### src/rtl/circ_fifo.sv
// circ_fifo: single-clock circular-buffer FIFO with registered read data.
// DEPTH = 2**FIFO_DEPTH_W entries of DATA_W bits. The read and write pointers
// are FIFO_DEPTH_W+1 bits wide, and the extra MSB is a wrap bit.
// Optional feature macro: CIRC_FIFO_ERR_FLAGS_EN. When it is defined, the
// overflow/underflow pulses are registered. When it is undefined, both flags
// are tied to 0.
//
// Handshake semantics:
//   A write is accepted on a rising edge when wr_en_i=1 and full_o=0.
//   A read is accepted on a rising edge when rd_en_i=1 and empty_o=0. data_o
//   then shows the popped word from the following cycle and holds it until the
//   next accepted read.
//   A request that is not accepted leaves storage, pointers and data_o as they
//   were. With the error flags enabled, it is reported one cycle later as a
//   single-cycle overflow_o or underflow_o pulse.
module circ_fifo #(
    parameter int DATA_W       = 8,
    parameter int FIFO_DEPTH_W = 2,
    parameter int ID           = 0
) (
    input  logic              clk_i,
    input  logic              rst_ni,
    input  logic              wr_en_i,
    input  logic              rd_en_i,
    input  logic [DATA_W-1:0] data_i,
    output logic [DATA_W-1:0] data_o,
    output logic              full_o,
    output logic              empty_o,
    output logic              overflow_o,
    output logic              underflow_o
);

    localparam int DEPTH = 1 << FIFO_DEPTH_W;
    localparam logic [FIFO_DEPTH_W:0] PTR_ONE = 1;

    logic [DATA_W-1:0]       r_mem [DEPTH];
    logic [FIFO_DEPTH_W:0]   r_wptr;
    logic [FIFO_DEPTH_W:0]   r_rptr;
    logic [DATA_W-1:0]       r_data;

    logic                    w_full;
    logic                    w_empty;
    logic                    w_wr_acc;
    logic                    w_rd_acc;
    logic [FIFO_DEPTH_W-1:0] w_waddr;
    logic [FIFO_DEPTH_W-1:0] w_raddr;

    // ID is only an instance label. It drives nothing.
    logic [31:0]             w_unused_id;
    assign w_unused_id = 32'(ID);

    assign w_waddr  = r_wptr[FIFO_DEPTH_W-1:0];
    assign w_raddr  = r_rptr[FIFO_DEPTH_W-1:0];

    // Equal pointers mean empty. Equal low bits with different wrap bits
    // mean the writer is exactly one lap ahead, which means full.
    assign w_empty  = (r_wptr == r_rptr);
    assign w_full   = (w_waddr == w_raddr) &&
                      (r_wptr[FIFO_DEPTH_W] != r_rptr[FIFO_DEPTH_W]);

    // Acceptance looks only at the current flags. So a write while full is
    // dropped even if a read frees a slot on the same edge. Likewise, a read
    // while empty never sees the word being written on that edge.
    assign w_wr_acc = wr_en_i && !w_full;
    assign w_rd_acc = rd_en_i && !w_empty;

    // Storage write. The storage has no reset; the pointers define validity.
    always_ff @(posedge clk_i) begin
        if (w_wr_acc) begin
            r_mem[w_waddr] <= data_i;
        end
    end

    // Pointer advance on accepted transfers. Each pointer wraps naturally at
    // 2**(FIFO_DEPTH_W+1).
    always_ff @(posedge clk_i or negedge rst_ni) begin
        if (!rst_ni) begin
            r_wptr <= '0;
            r_rptr <= '0;
        end else begin
            if (w_wr_acc) begin
                r_wptr <= r_wptr + PTR_ONE;
            end
            if (w_rd_acc) begin
                r_rptr <= r_rptr + PTR_ONE;
            end
        end
    end

    // Registered read data. It loads only on an accepted read and holds
    // otherwise.
    always_ff @(posedge clk_i or negedge rst_ni) begin
        if (!rst_ni) begin
            r_data <= '0;
        end else if (w_rd_acc) begin
            r_data <= r_mem[w_raddr];
        end
    end

`ifdef CIRC_FIFO_ERR_FLAGS_EN
    logic r_overflow;
    logic r_underflow;

    // Error pulses: each one is high for exactly the cycle after a rejected
    // request.
    always_ff @(posedge clk_i or negedge rst_ni) begin
        if (!rst_ni) begin
            r_overflow  <= 1'b0;
            r_underflow <= 1'b0;
        end else begin
            r_overflow  <= wr_en_i && w_full;
            r_underflow <= rd_en_i && w_empty;
        end
    end

    assign overflow_o  = r_overflow;
    assign underflow_o = r_underflow;
`else
    assign overflow_o  = 1'b0;
    assign underflow_o = 1'b0;
`endif

    assign data_o  = r_data;
    assign full_o  = w_full;
    assign empty_o = w_empty;

endmodule

### config.mk
export PLATFORM = ihp-sg13g2
export DESIGN_NAME = circ_fifo
export DESIGN_NICKNAME = d
export VERILOG_FILES = /design/src/rtl/circ_fifo.sv
export SDC_FILE = /design/constraint.sdc
export NUM_CORES = 1
export LEC_CHECK = 0
export ABC_AREA = 1
export ABC_CLOCK_PERIOD_IN_PS = 2150
export BUFFER_PORTS_ARGS = -buffer_cell sg13g2_buf_2
export CAP_MARGIN = 30
export CELL_PAD_IN_SITES_DETAIL_PLACEMENT = 0
export CELL_PAD_IN_SITES_GLOBAL_PLACEMENT = 2
export CORE_MARGIN = 20
export CORE_UTILIZATION = 41
export DETAILED_ROUTE_END_ITERATION = 8
export GPL_ROUTABILITY_DRIVEN = 1
export PLACE_DENSITY = 0.9
export SYNTH_ARGS = -nofsm -noshare
export SYNTH_HDL_FRONTEND = slang
export SYNTH_SLANG_ARGS = --single-unit
### constraint.sdc
create_clock -name clk_i -period 2.15 [get_ports clk_i]
set_input_delay 0.1075 -clock clk_i [delete_from_list [all_inputs] [get_ports clk_i]]
set_output_delay 0.1075 -clock clk_i [all_outputs]
set_load 0.02 [all_outputs]
==> summary by stage, run 1 <==
Pwr
Internal power comes to about 2.3 mW. The design draws approximately 3.4 mW. Of the total power, the share spent switching nets is 0.310. The combinational group share of total power is 0.339. Summed over all nets, the switching power comes to about 1.0 mW. Power spread over the standard cell area amounts to approximately 710 nW/um^2. In this run the static leakage power is around 310 nW.

The largest voltage drop on the vdd net is 7.71 mV. The share of total power dissipated in the clock network is 0.102. Of the total power, registers draw 0.559.

Routing
Dividing the detail-routed wire length by the instance count gives 24.1 um. The pre-antenna-repair detailed-routing pass consisted of 4 iterations. For this block, the routed nets add up to 7.97 mm of wire. The routed layout has ~1900 vias. The remaining design rule violation count is 0.

The first routing iteration left between 90 and 100 violations. The number of routed nets with antenna violations is 0. The via density per instance is between 5 and 6.

Clocking
Counting every sink on the clock net gives between 40 and 50. The clock tree from TritonCTS is built. The number of clock buffers inserted by TritonCTS is 9. The insertion delay to the later sink of the worst-skew pair is 0.23 ns. The total of cells resized after clock tree synthesis is 0. The quantity of hold-fixing buffers added after cts is 0. The tree is rooted in a buf_4. Clock-pin slew was measured on the worst setup and hold paths at 0.04 ns. The clock tree synthesis step divided the H-tree into 3 levels. The number of setup buffers added after CTS is 0. The number of buffers on the longest clock path is 2.

Cells and area
Of the cells placed in the final design, the portion with a size suffix greater than 1 is 0.0997. Counting the fill cells in the layout gives between 500 and 600. The area growth from synthesis to layout is 13.5%. For this run, the post-layout net count is around 340. Registers take approximately 2300 um^2. Summing all multi-input logic gate instances after layout gives about 1700 um^2. 0 antenna diodes ended up in the layout.

Logic synthesis
Counting instances in the post-synthesis netlist gives the leading cell types as 80 x nand2_1, 46 x dfrbpq_1, 32 x nand4_1. Of the synthesized area, sequential elements account for 0.543. The cell area after synthesis is around 4100 um^2.

Among all flip-flop cells after synthesis, the most frequent one is dfrbpq_1. The most frequent cell after synthesis is nand2_1. The synthesized design spends more area on one cell type than any other, namely dfrbpq_1. Of the post-synthesis cell area, the dominant cell type holds 0.543.

The number of warnings printed during yosys synthesis is 1. Ranked by total cell area, the synthesized netlist is headed by dfrbpq_1 54%, nand2_1 14%, nand4_1 8.4%. The number of different library cells used by synthesis comes to 21. A synthesized cell averages 15.7 um^2.

Synthesis inferred 46 register bits. The synthesized netlist cell count is 265.

Global routing
The remaining global-route overflow is 0. The first global-routing pass estimated 12.6 mm of wire. The initial antenna violation count is 0. In the global route stage, overall resource usage came out at 0.0586. The via count of the first global-routing pass is just under 2000. The maximum number of pins on one net before global-route repair is 9.

STA
Of the available clock period, the critical path in the final layout requires 0.650. The number of max-slew violations in the final report is 0. Setup violations remaining at the end of the flow were counted as 0. The number of endpoints with negative hold slack in the final report was 0. The post-route clock skew is around 0.006 ns.

Setup repair after global routing left no endpoint under its margin. Headroom to the max-slew limit came out at 0.832. The number of max-fanout violations in the final report is 0.

The maximum clock frequency is 716 MHz. The time the final worst path needs with I/O delays and setup is about 1.4 ns. The final total negative setup slack is 0 ns. At the pin with the least slew margin, the transition time is approximately 0.42 ns.

Critical path
The type of destination of the critical path is a flop. The maximum fanout count along the critical path is 8. The startpoint class of the critical path is a flop. The worst flop-to-flop path startpoint is r_rptr[0]. The most frequent cell on the critical path is buf_1.

For the worst setup path, the data arrival time is between 1.5 and 2 ns. The critical path goes through xnor2_1, nand3_1, buf_1, buf_1, buf_1, nand4_1, nand2_1. The critical path starts at r_rptr[0]. The largest single stage delay on the critical path is about 0.27 ns. The type of the worst setup path is reg -> reg. The required time reported for the critical path endpoint is about 2.3 ns. The cell at the slowest stage of the critical path is dfrbpq_1.

Floorplan
The site row count is 25. The initial standard-cell utilization of the core is 0.438. The y dimension of the die is ~140 um.

In this run the standard cell core region covers around 9500 um^2. The top-level port count is 24. In this run the horizontal extent of the chip is 141 um. The number of tapcells is 0.

The die covers about 20000 um^2.

Placed design
Input and output buffers added on the ports amount to 21. At the end of routability-driven placement, the weighted congestion stood at slightly below 0.5. The HPWL after detailed placement is 6.04 mm.

Run status
The flow ran to the end, and the final reports show no timing, DRC or antenna violations.

Flow run
Max-cap violations in this run came to 0.

Hold path
The min-delay analysis places its worst path in the category in -> async.
## metrics by stage
| step | instances | area, um^2 | worst slack (ns) | hold WS (ns) | utilization |
|---|---|---|---|---|---|
| 2_1_floorplan | 297 | 4380 | 1.25 | 0.205 | - |
| 3_3_place_gp | 320 | 4570 | 0.867 | 0.274 | 0.482 |
| 3_5_place_dp | 320 | 4570 | 0.778 | 0.278 | 0.482 |
| 4_1_cts | 331 | 4710 | 0.771 | 0.0415 | 0.497 |
| 5_1_grt | 331 | 4710 | 0.641 | 0.0313 | 0.497 |
| 6_report | 331 | 4710 | 0.753 | 0.0511 | 0.497 |
## worst paths after layout
check,endpoint,slack (ns),cells after the start
max,r_mem[1][3],0.75,7
min,data_o[6],0.05,1
max reg2reg,r_mem[1][3],0.75,7
min reg2reg,data_o[6],0.29,2
max in group asynchronous,r_wptr[1],1.61,3
min in group clk_i,r_mem[2][6],0.08,3
## registers in the layout (all words and copies together), names as in the netlist
name    count
r_rptr      3
data_o      8
r_wptr      3
r_mem      32
## cell type report
cell class | instances | area share
tie cells | 34 | 0.0524
clock buffers | 9 | 0.0277
inverters | 6 | 0.00694
flip-flops and latches | 46 | 0.479
clock inverters | 2 | 0.00231
repair buffers | 42 | 0.0728
multi-input cells | 192 | 0.359
## critical path: cells and delay by family, from the launching register on
kind                   cells  cell delay [ns]
XOR/XNOR                   1             0.14
buffers and inverters      3             0.48
flip-flops                 1             0.27
AND/OR/NAND/NOR            3             0.40
## logic make-up (layout without fill, tap and decap cells)
family	Yosys count	count (layout)	synth area share
simple gates	166	166	0.337
flops	46	46	0.543
buf+inv	25	59	0.0455
compound gates	18	18	0.0428
xor+xnor	8	8	0.0280
other cells	2	34	0.00350
## metal layers
metal	vias up	wire (um)	GRT usage
Metal3	25	3730	0.0954
Metal2	832	3990	0.145
Metal4	0	245	0
Metal1	1026	-	-
Metal5	-	0	0
## power by group through the flow
stage / Combinational [mW] / Sequential, mW / Clock [mW]
detailed placement: 1.15 / 1.89 / 0
floorplan: 0.778 / 1.89 / 0
finish: 1.14 / 1.87 / 0.341
global placement: 1.13 / 1.88 / 0
global route: 1.28 / 1.90 / 0.379
CTS: 1.15 / 1.87 / 0.355
## placed cells by master (no fill, tap or decap)
master / count
buf_4: 9
xor2_1: 2
nor2b_1: 2
nand3_1: 14
nand2b_1: 17
tielo: 2
nor2_2: 2
nor2_1: 17
dfrbpq_1: 46
nand3b_1: 1
nand4_1: 32
nand2_2: 1
buf_1: 21
nand2_1: 80
o21ai_1: 2
a22oi_1: 8
xnor2_1: 6
tiehi: 32
buf_2: 21
a21oi_1: 8
inv_1: 8
Note: power is estimated with default switching activity, not from simulation.
==> run 2: changes to the inputs <==
- ABC_CLOCK_PERIOD_IN_PS: 2150 -> 1400
- CORE_UTILIZATION: 41 -> 38
- PLACE_DENSITY: 0.9 -> 0.85
- clock period: 2.15 -> 1.4 ns (I/O delays scaled with it)
==> run 2 against run 1 <==
  * Hold slack worse by 0.0047 ns
  * First-iteration DRC count is 8.5% higher
  * Register-to-register slack worse by 0.53 ns
  * Sequential power is 53% higher
  * Global-route usage is 0.56 points lower
  * Sequential share of layout area is 0.33 points lower
  * Via count is 1.4% lower
  * Critical path depth is 1 lower
  * Non-clock buffer count is 2 higher
  * Routed wire length is 2.1% lower
==> summary by stage, run 2 (same netlist as run 1, synthesis figures left out) <==
Run status
The run finished with clean final reports.

Global routing
The total routing usage reported by global routing came to 0.0530 (-0.00564). The initial antenna violation count came to 0 (unchanged). The remaining global-route overflow is 0 (unchanged). The via count of the first global-routing pass is 1961 (-1.3%). The first-pass GRT wire length is 12.4 mm (-1.4%). The maximum number of pins on one net before global-route repair was 9 (unchanged).

STA
Of the available clock period, the critical path in the final layout requires 0.908. The number of endpoints with negative hold slack in the final report is 0 (unchanged). The number of max-fanout violations in the final report is 0 (unchanged). The final total negative setup slack is 0 ns (unchanged). For the finished layout, the period the worst path requires is around 1.3 ns. The number of failing setup endpoints in the final timing report is 0 (unchanged).

The maximum clock frequency is ~790 MHz. The worst hold margin came to 0.0463 ns (-0.00472 ns). The worst-margin pin slew is 0.348 ns (-0.0729 ns).

The worst slew slack as a fraction of its limit is 0.861 (+0.0291). The number of max-slew violations in the final report is 0 (unchanged). The final critical-path setup slack is 0.128 ns (-0.625 ns). Setup repair after global routing left no endpoint under its margin. The post-route clock skew is 0.00604 ns (-0.0000438 ns).

Routing
The routed via count is 1857 (-1.4%). The wire length on Metal4 is 90 um (-63%). The overall routed net length was 7.80 mm (-2.1%).

The number of routed nets with antenna violations is 0 (unchanged). The average routed wire per standard cell is 23.4 um (-2.7%). The routed wire length on Metal3 is 3.56 mm (-4.7%). The length of the first detailed-routing pass in iterations is 4 (unchanged). The via density per instance is 5.58 (-2.0%). The length of routed wiring on Metal2 is 4.15 mm (+4.0%). The remaining design rule violation count is 0 (unchanged). The iteration-0 DRC count of the detailed router is 102 (+8.5%).

Critical path
The maximum fanout count along the critical path is 8 (unchanged). The worst flop-to-flop path startpoint is r_wptr[1]. The endpoint arrival time on the critical path came to 1.20 ns (-0.31 ns). The endpoint of the most critical register-to-register path is r_mem[1][5]. The worst setup path is captured at an output pin. The startpoint class of the critical path is a flop. The number of buffers and inverters on the critical path is 4 (+1).

The number of cells on the critical path is 6 (-1). The worst reg2reg path depth is 7 (unchanged). The required time reported for the critical path endpoint is 1.33 ns (-0.93 ns). The setup path with the least slack is of type reg -> out. The worst reg-to-reg setup slack was 0.22 ns (-0.53 ns). The most frequent cell on the critical path is buf_1. The cell at the slowest stage of the critical path is dfrbpq_1. In this run the worst setup path terminates at empty_o.

The largest incremental delay on the critical path came to 0.25 ns (-0.02 ns). The cell type group with the largest total delay on the critical path is buffers and inverters. Tracing the worst setup path back leads to its startpoint at r_wptr[1]. Walking the worst path, the cells encountered are xnor2_1, nand3b_1, buf_1, buf_1, inv_1, buf_2.

Floorplan
The top-level port count is 24 (unchanged). The die extent in x came to 144 um (+2.8%). The initial standard-cell utilization of the core is 0.405 (-0.0323). The site row count was 26 (+4.0%). The y dimension of the die is 144 um (+2.8%). The number of tapcells is 0 (unchanged). The total die area is 20900 um^2 (+5.6%).

The area inside the core boundary came to 10200 um^2 (+8.0%).

Clocking
The quantity of hold-fixing buffers added after cts came to 0 (unchanged). The clock tree from TritonCTS is built. The register clock-pin slew on the reported worst setup and hold paths is 0.04 ns (about the same). The maximum level of the CTS H-tree is 3 (unchanged). The number of clock buffers inserted by TritonCTS came to 9 (unchanged).

The insertion delay to the later sink of the worst-skew pair was 0.23 ns (about the same). The number of buffers on the longest clock path is 2 (unchanged). The number of clock sinks was 46 (unchanged). The master cell of the clock root buffer is buf_4.

Pwr
The total leakage power came to 353 nW (+13%). The total power density per cell area was 1100 nW/um^2 (+54%). The largest voltage drop on the vdd net is 11.8 mV (+53%).

The overall power after layout is 5.20 mW (+55%).

Placed design
The number of buffers added on ports was 21 (unchanged). The post-place setup slack is 0.205 ns (-0.573 ns). The weighted congestion reported at the end of routability-driven placement came to 0.509 (+5.8%). The HPWL after detailed placement was 6.06 mm (+0.38%).

Flow run
The count of maximum capacitance violations is 0 (unchanged).

Cells and area
The final core area utilization is 0.463 (-0.0332). The flip-flop count of the largest register, all copies and words added is 32 (unchanged). Leaving out fill and tap cells, the most frequent cell in the layout is nand2_1. The number of nets at the end of the flow was 345 (+0.58%). Relative to the synthesized area, the layout overhead comes to 14.4%.

In the layout the commonest cells are 80 x nand2_1, 45 x dfrbpq_1, 32 x nand4_1, 32 x tiehi, 23 x buf_2. More flip-flops sit in one register than any other, and that register is r_mem. The antenna diode instance count came to 0 (unchanged). The filler cell count in the final layout is 652 (+11%).

The share of layout cells above drive strength 1 is 0.111 (+0.0114).

Hold path
The class of the tightest hold or removal check is in -> reg.
run 2: cell types whose count changed in the layout (fill, tap and decap cells not counted), sizes merged:
cell / delta
buf: +2
run 2: per-layer routing:
metal,GRT usage,vias to the layer above,share of wire
Metal1,-,1029,-
Metal2,0.130,806,0.53
Metal3,0.0874,22,0.46
Metal4,0,0,0.012
Metal5,0,-,0
run 2: stage by stage:
stage	cell area, um^2	cells
6_report	4740	333
3_5_place_dp	4600	322
2_1_floorplan	4380	297
5_1_grt	4740	333
4_1_cts	4740	333
3_3_place_gp	4600	322
run 2: worst min-delay path, cell delays in order:
cell and delay [ns]:
buf_2 0.08, nand4_1 0.05, nand2_1 0.05
run 2: area by class of cell:
type / count / area [um^2] / area share
sequential: 46 / 2260 / 0.475
multi-input combinational: 192 / 1690 / 0.356
timing repair buffer: 44 / 377 / 0.0795
tie: 34 / 247 / 0.0520
clock buffer: 9 / 131 / 0.0275
inverter: 6 / 32.7 / 0.00688
clock inverter: 2 / 10.9 / 0.00229
run 2: repair_timing:
item | in CTS | in global routing
resized for setup | 0 | 1
setup buffers | 0 | 0
endpoints found under the setup margin | 0 | 1
run 2: where the power goes:
group / switching [mW] / internal, mW / total, mW
clock network: 0.289 / 0.241 / 0.530
logic: 1.09 / 0.715 / 1.80
registers: 0.213 / 2.65 / 2.86
total: 1.59 / 3.60 / 5.20
run 2: worst min-delay path by stage:
stage / from / end / slack (ns) / cells after the start
2_1_floorplan: rst_ni / data_o[0] / 0.17 / 0
3_5_place_dp: data_o[3] / data_o[3] / 0.27 / 2
3_3_place_gp: r_mem[0][5] / r_mem[0][5] / 0.27 / 2
4_1_cts: data_i[4] / r_mem[3][4] / 0.03 / 3
5_1_grt: data_i[3] / r_mem[1][3] / 0.03 / 3
6_report: data_i[5] / r_mem[3][5] / 0.05 / 3
==> run 3: changes to the inputs <==
- ABC_CLOCK_PERIOD_IN_PS: 1400 -> 1300
- clock period: 1.4 -> 1.3 ns (I/O delays scaled with it)
==> run 3 against run 2 <==
  * Final cell count increased by 2.4%
  * Register-to-register slack got worse by 0.08 ns
  * Sequential power increased by 7.3%
  * Clock skew decreased by 0.0014 ns
  * Largest power group unchanged
  * Sequential cell count unchanged
  * Cell area increased by 1.1%
  * Setup slack got worse by 0.0047 ns
==> summary by stage, run 3 (same netlist as run 1, synthesis figures left out) <==
Cells and area
The final core area utilization is 0.469 (+0.00532). The register bank with the most flops is r_mem. The share of layout cells above drive strength 1 is 0.109 (-0.00261).

The antenna diode instance count came to 0 (unchanged). The non-filler instance count after layout is 341 (+2.4%). In the layout the commonest cells are 80 x nand2_1, 46 x dfrbpq_1, 32 x nand4_1, 32 x tiehi, 27 x buf_1.

The area overhead of the layout relative to synthesis is 15.7%. The filler cell count in the final layout came to 639 (-2.0%). The flip-flop count of the largest register, all copies and words added is 32 (unchanged). The number of nets at the end of the flow is 353 (+2.3%).

The most common cell after layout, fill and taps aside is nand2_1.

Clocking
The total of cells resized after clock tree synthesis is 0 (unchanged). The maximum level of the CTS H-tree was 3 (unchanged). The register clock-pin slew on the reported worst setup and hold paths is 0.05 ns (about the same). The tree is rooted in a buf_4. The number of clock buffers inserted by TritonCTS is 9 (unchanged).

The number of buffers on the longest clock path is 2 (unchanged). The quantity of hold-fixing buffers added after cts is 0 (unchanged). TritonCTS built the clock tree. The number of clock sinks is 46 (unchanged). The insertion delay to the later sink of the worst-skew pair is 0.24 ns (about the same).

Placed design
The number of buffers added on ports was 21 (unchanged). The HPWL after detailed placement came to 6.19 mm (+2.1%). The instance count after placement with tap cells included was 326 (+1.2%).

The weighted congestion reported at the end of routability-driven placement came to 0.509 (about the same).

STA
The number of max-fanout violations in the final report came to 0 (unchanged). The number of max-slew violations in the final report came to 0 (unchanged). The worst-margin pin slew came to 0.394 ns (+0.0458 ns).

The number of endpoints with negative hold slack in the final report is 0 (unchanged). Setup repair after global routing left no endpoint under its margin. The post-route clock skew is 0.00465 ns (-0.00139 ns).

Based on the critical path, the design can be clocked at up to approximately 850 MHz. The number of failing setup endpoints in the final timing report came to 0 (unchanged). The worst slew slack as a fraction of its limit is 0.843 (-0.0183). The worst hold margin is 0.0318 ns (-0.0146 ns).

The final total negative setup slack came to 0 ns (unchanged). Of the available clock period, the critical path in the final layout requires 0.905. The time the final worst path needs with I/O delays and setup is around 1.2 ns.

Pwr
The total power density per cell area came to 1180 nW/um^2 (+7.3%). The largest voltage drop on the vdd net is 10.0 mV (-15%). The overall power after layout is 5.64 mW (+8.6%).

The total leakage power is 353 nW (about the same).

Floorplan
The die extent in x is 144 um (unchanged). The site row count came to 26 (unchanged). The initial standard-cell utilization of the core is 0.405 (unchanged). The number of tapcells is 0 (unchanged). The top-level port count came to 24 (unchanged).

The total die area is 20900 um^2 (unchanged). The y dimension of the die is 144 um (unchanged). The area inside the core boundary came to 10200 um^2 (unchanged).

Critical path
The endpoint arrival time on the critical path was 1.11 ns (-0.09 ns). The worst setup path is launched from a flop. The worst setup path is captured at an output pin. The maximum fanout count along the critical path is 8 (unchanged). The critical path is of the reg -> out type. The required time reported for the critical path endpoint is 1.24 ns (-0.09 ns).

Routing
The length of the first detailed-routing pass in iterations is 4 (unchanged). The average routed wire per standard cell is 23.2 um (-0.91%). The length of routed wiring on Metal2 is 4.09 mm (-1.6%).

The overall routed net length came to 7.92 mm (+1.5%). The remaining design rule violation count is 0 (unchanged). The iteration-0 DRC count of the detailed router came to 131 (+28%).

The routed wire length on Metal3 is 3.69 mm (+3.7%). The routed via count is 1896 (+2.1%). The number of routed nets with antenna violations is 0 (unchanged). The via density per instance was 5.56 (-0.30%). The wire length on Metal4 is 142 um (+58%).

Flow run
The count of maximum capacitance violations was 0 (unchanged).

Global routing
The via count of the first global-routing pass came to 2015 (+2.8%). The total routing usage reported by global routing was 0.0545 (+0.00147). The remaining global-route overflow is 0 (unchanged). The first-pass GRT wire length is 12.6 mm (+1.3%). The initial antenna violation count is 0 (unchanged). The maximum number of pins on one net before global-route repair is 9 (unchanged).

Run status
The run finished with clean final reports.

Hold path
The worst hold path belongs to the class in -> reg.
[run 3: cell count changes in the layout (fill, tap and decap cells not counted), sizes merged]
cell | previous run | this run
buf | 53 | 61
[run 3: critical path, stage by stage (launching register included)]
cell and delay, ns:
dfrbpq_1 0.25, xnor2_1 0.13, nand3b_1 0.10, buf_4 0.10
buf_1 0.14, inv_1 0.05, buf_2 0.10
[run 3: per-stage QoR]
stage	setup WS [ns]	cell area, um^2
floorplan	0.396	4380
global placement	0.161	4610
detailed placement	0.126	4610
CTS	0.0597	4760
global route	0.00623	4800
finish	0.124	4800
[run 3: final timing paths]
kind | startpoint | to | slack, ns | cells past startpoint
min in group asynchronous | rst_ni | data_o[3] | 0.07 | 1
max in group asynchronous | rst_ni | r_rptr[2] | 0.94 | 2
worst max register to register | r_wptr[0] | r_mem[1][6] | 0.14 | 6
worst min-delay path | data_i[4] | r_mem[2][4] | 0.03 | 3
worst min register to register | data_o[4] | data_o[4] | 0.28 | 2
worst max-delay path | r_wptr[0] | empty_o | 0.12 | 6
[run 3: cell type report]
class | count | area, um^2 | share of cell area
Clock buffer | 9 | 131 | 0.0272
Clock inverter | 2 | 10.9 | 0.00227
Inverter | 6 | 32.7 | 0.00681
Multi-Input combinational cell | 192 | 1690 | 0.352
Sequential cell | 46 | 2250 | 0.470
Tie cell | 34 | 247 | 0.0514
Timing Repair Buffer | 52 | 434 | 0.0904
[run 3: what timing repair did]
action | 4_1_cts | 5_1_grt
setup buffers | 0 | 4
hold endpoints to repair | 0 | 0
setup endpoints to repair | 0 | 9
[run 3: per-layer routing]
metal,global-route usage,share of wire
Metal4,0,0.018
Metal3,0.0884,0.47
Metal2,0.135,0.52
Metal5,0,0
[run 3: where the power goes]
part | internal, mW | total, mW | switching, mW
sequential | 2.85 | 3.07 | 0.218
clock | 0.259 | 0.571 | 0.312
combinational | 0.804 | 2.00 | 1.20
total | 3.91 | 5.64 | 1.73
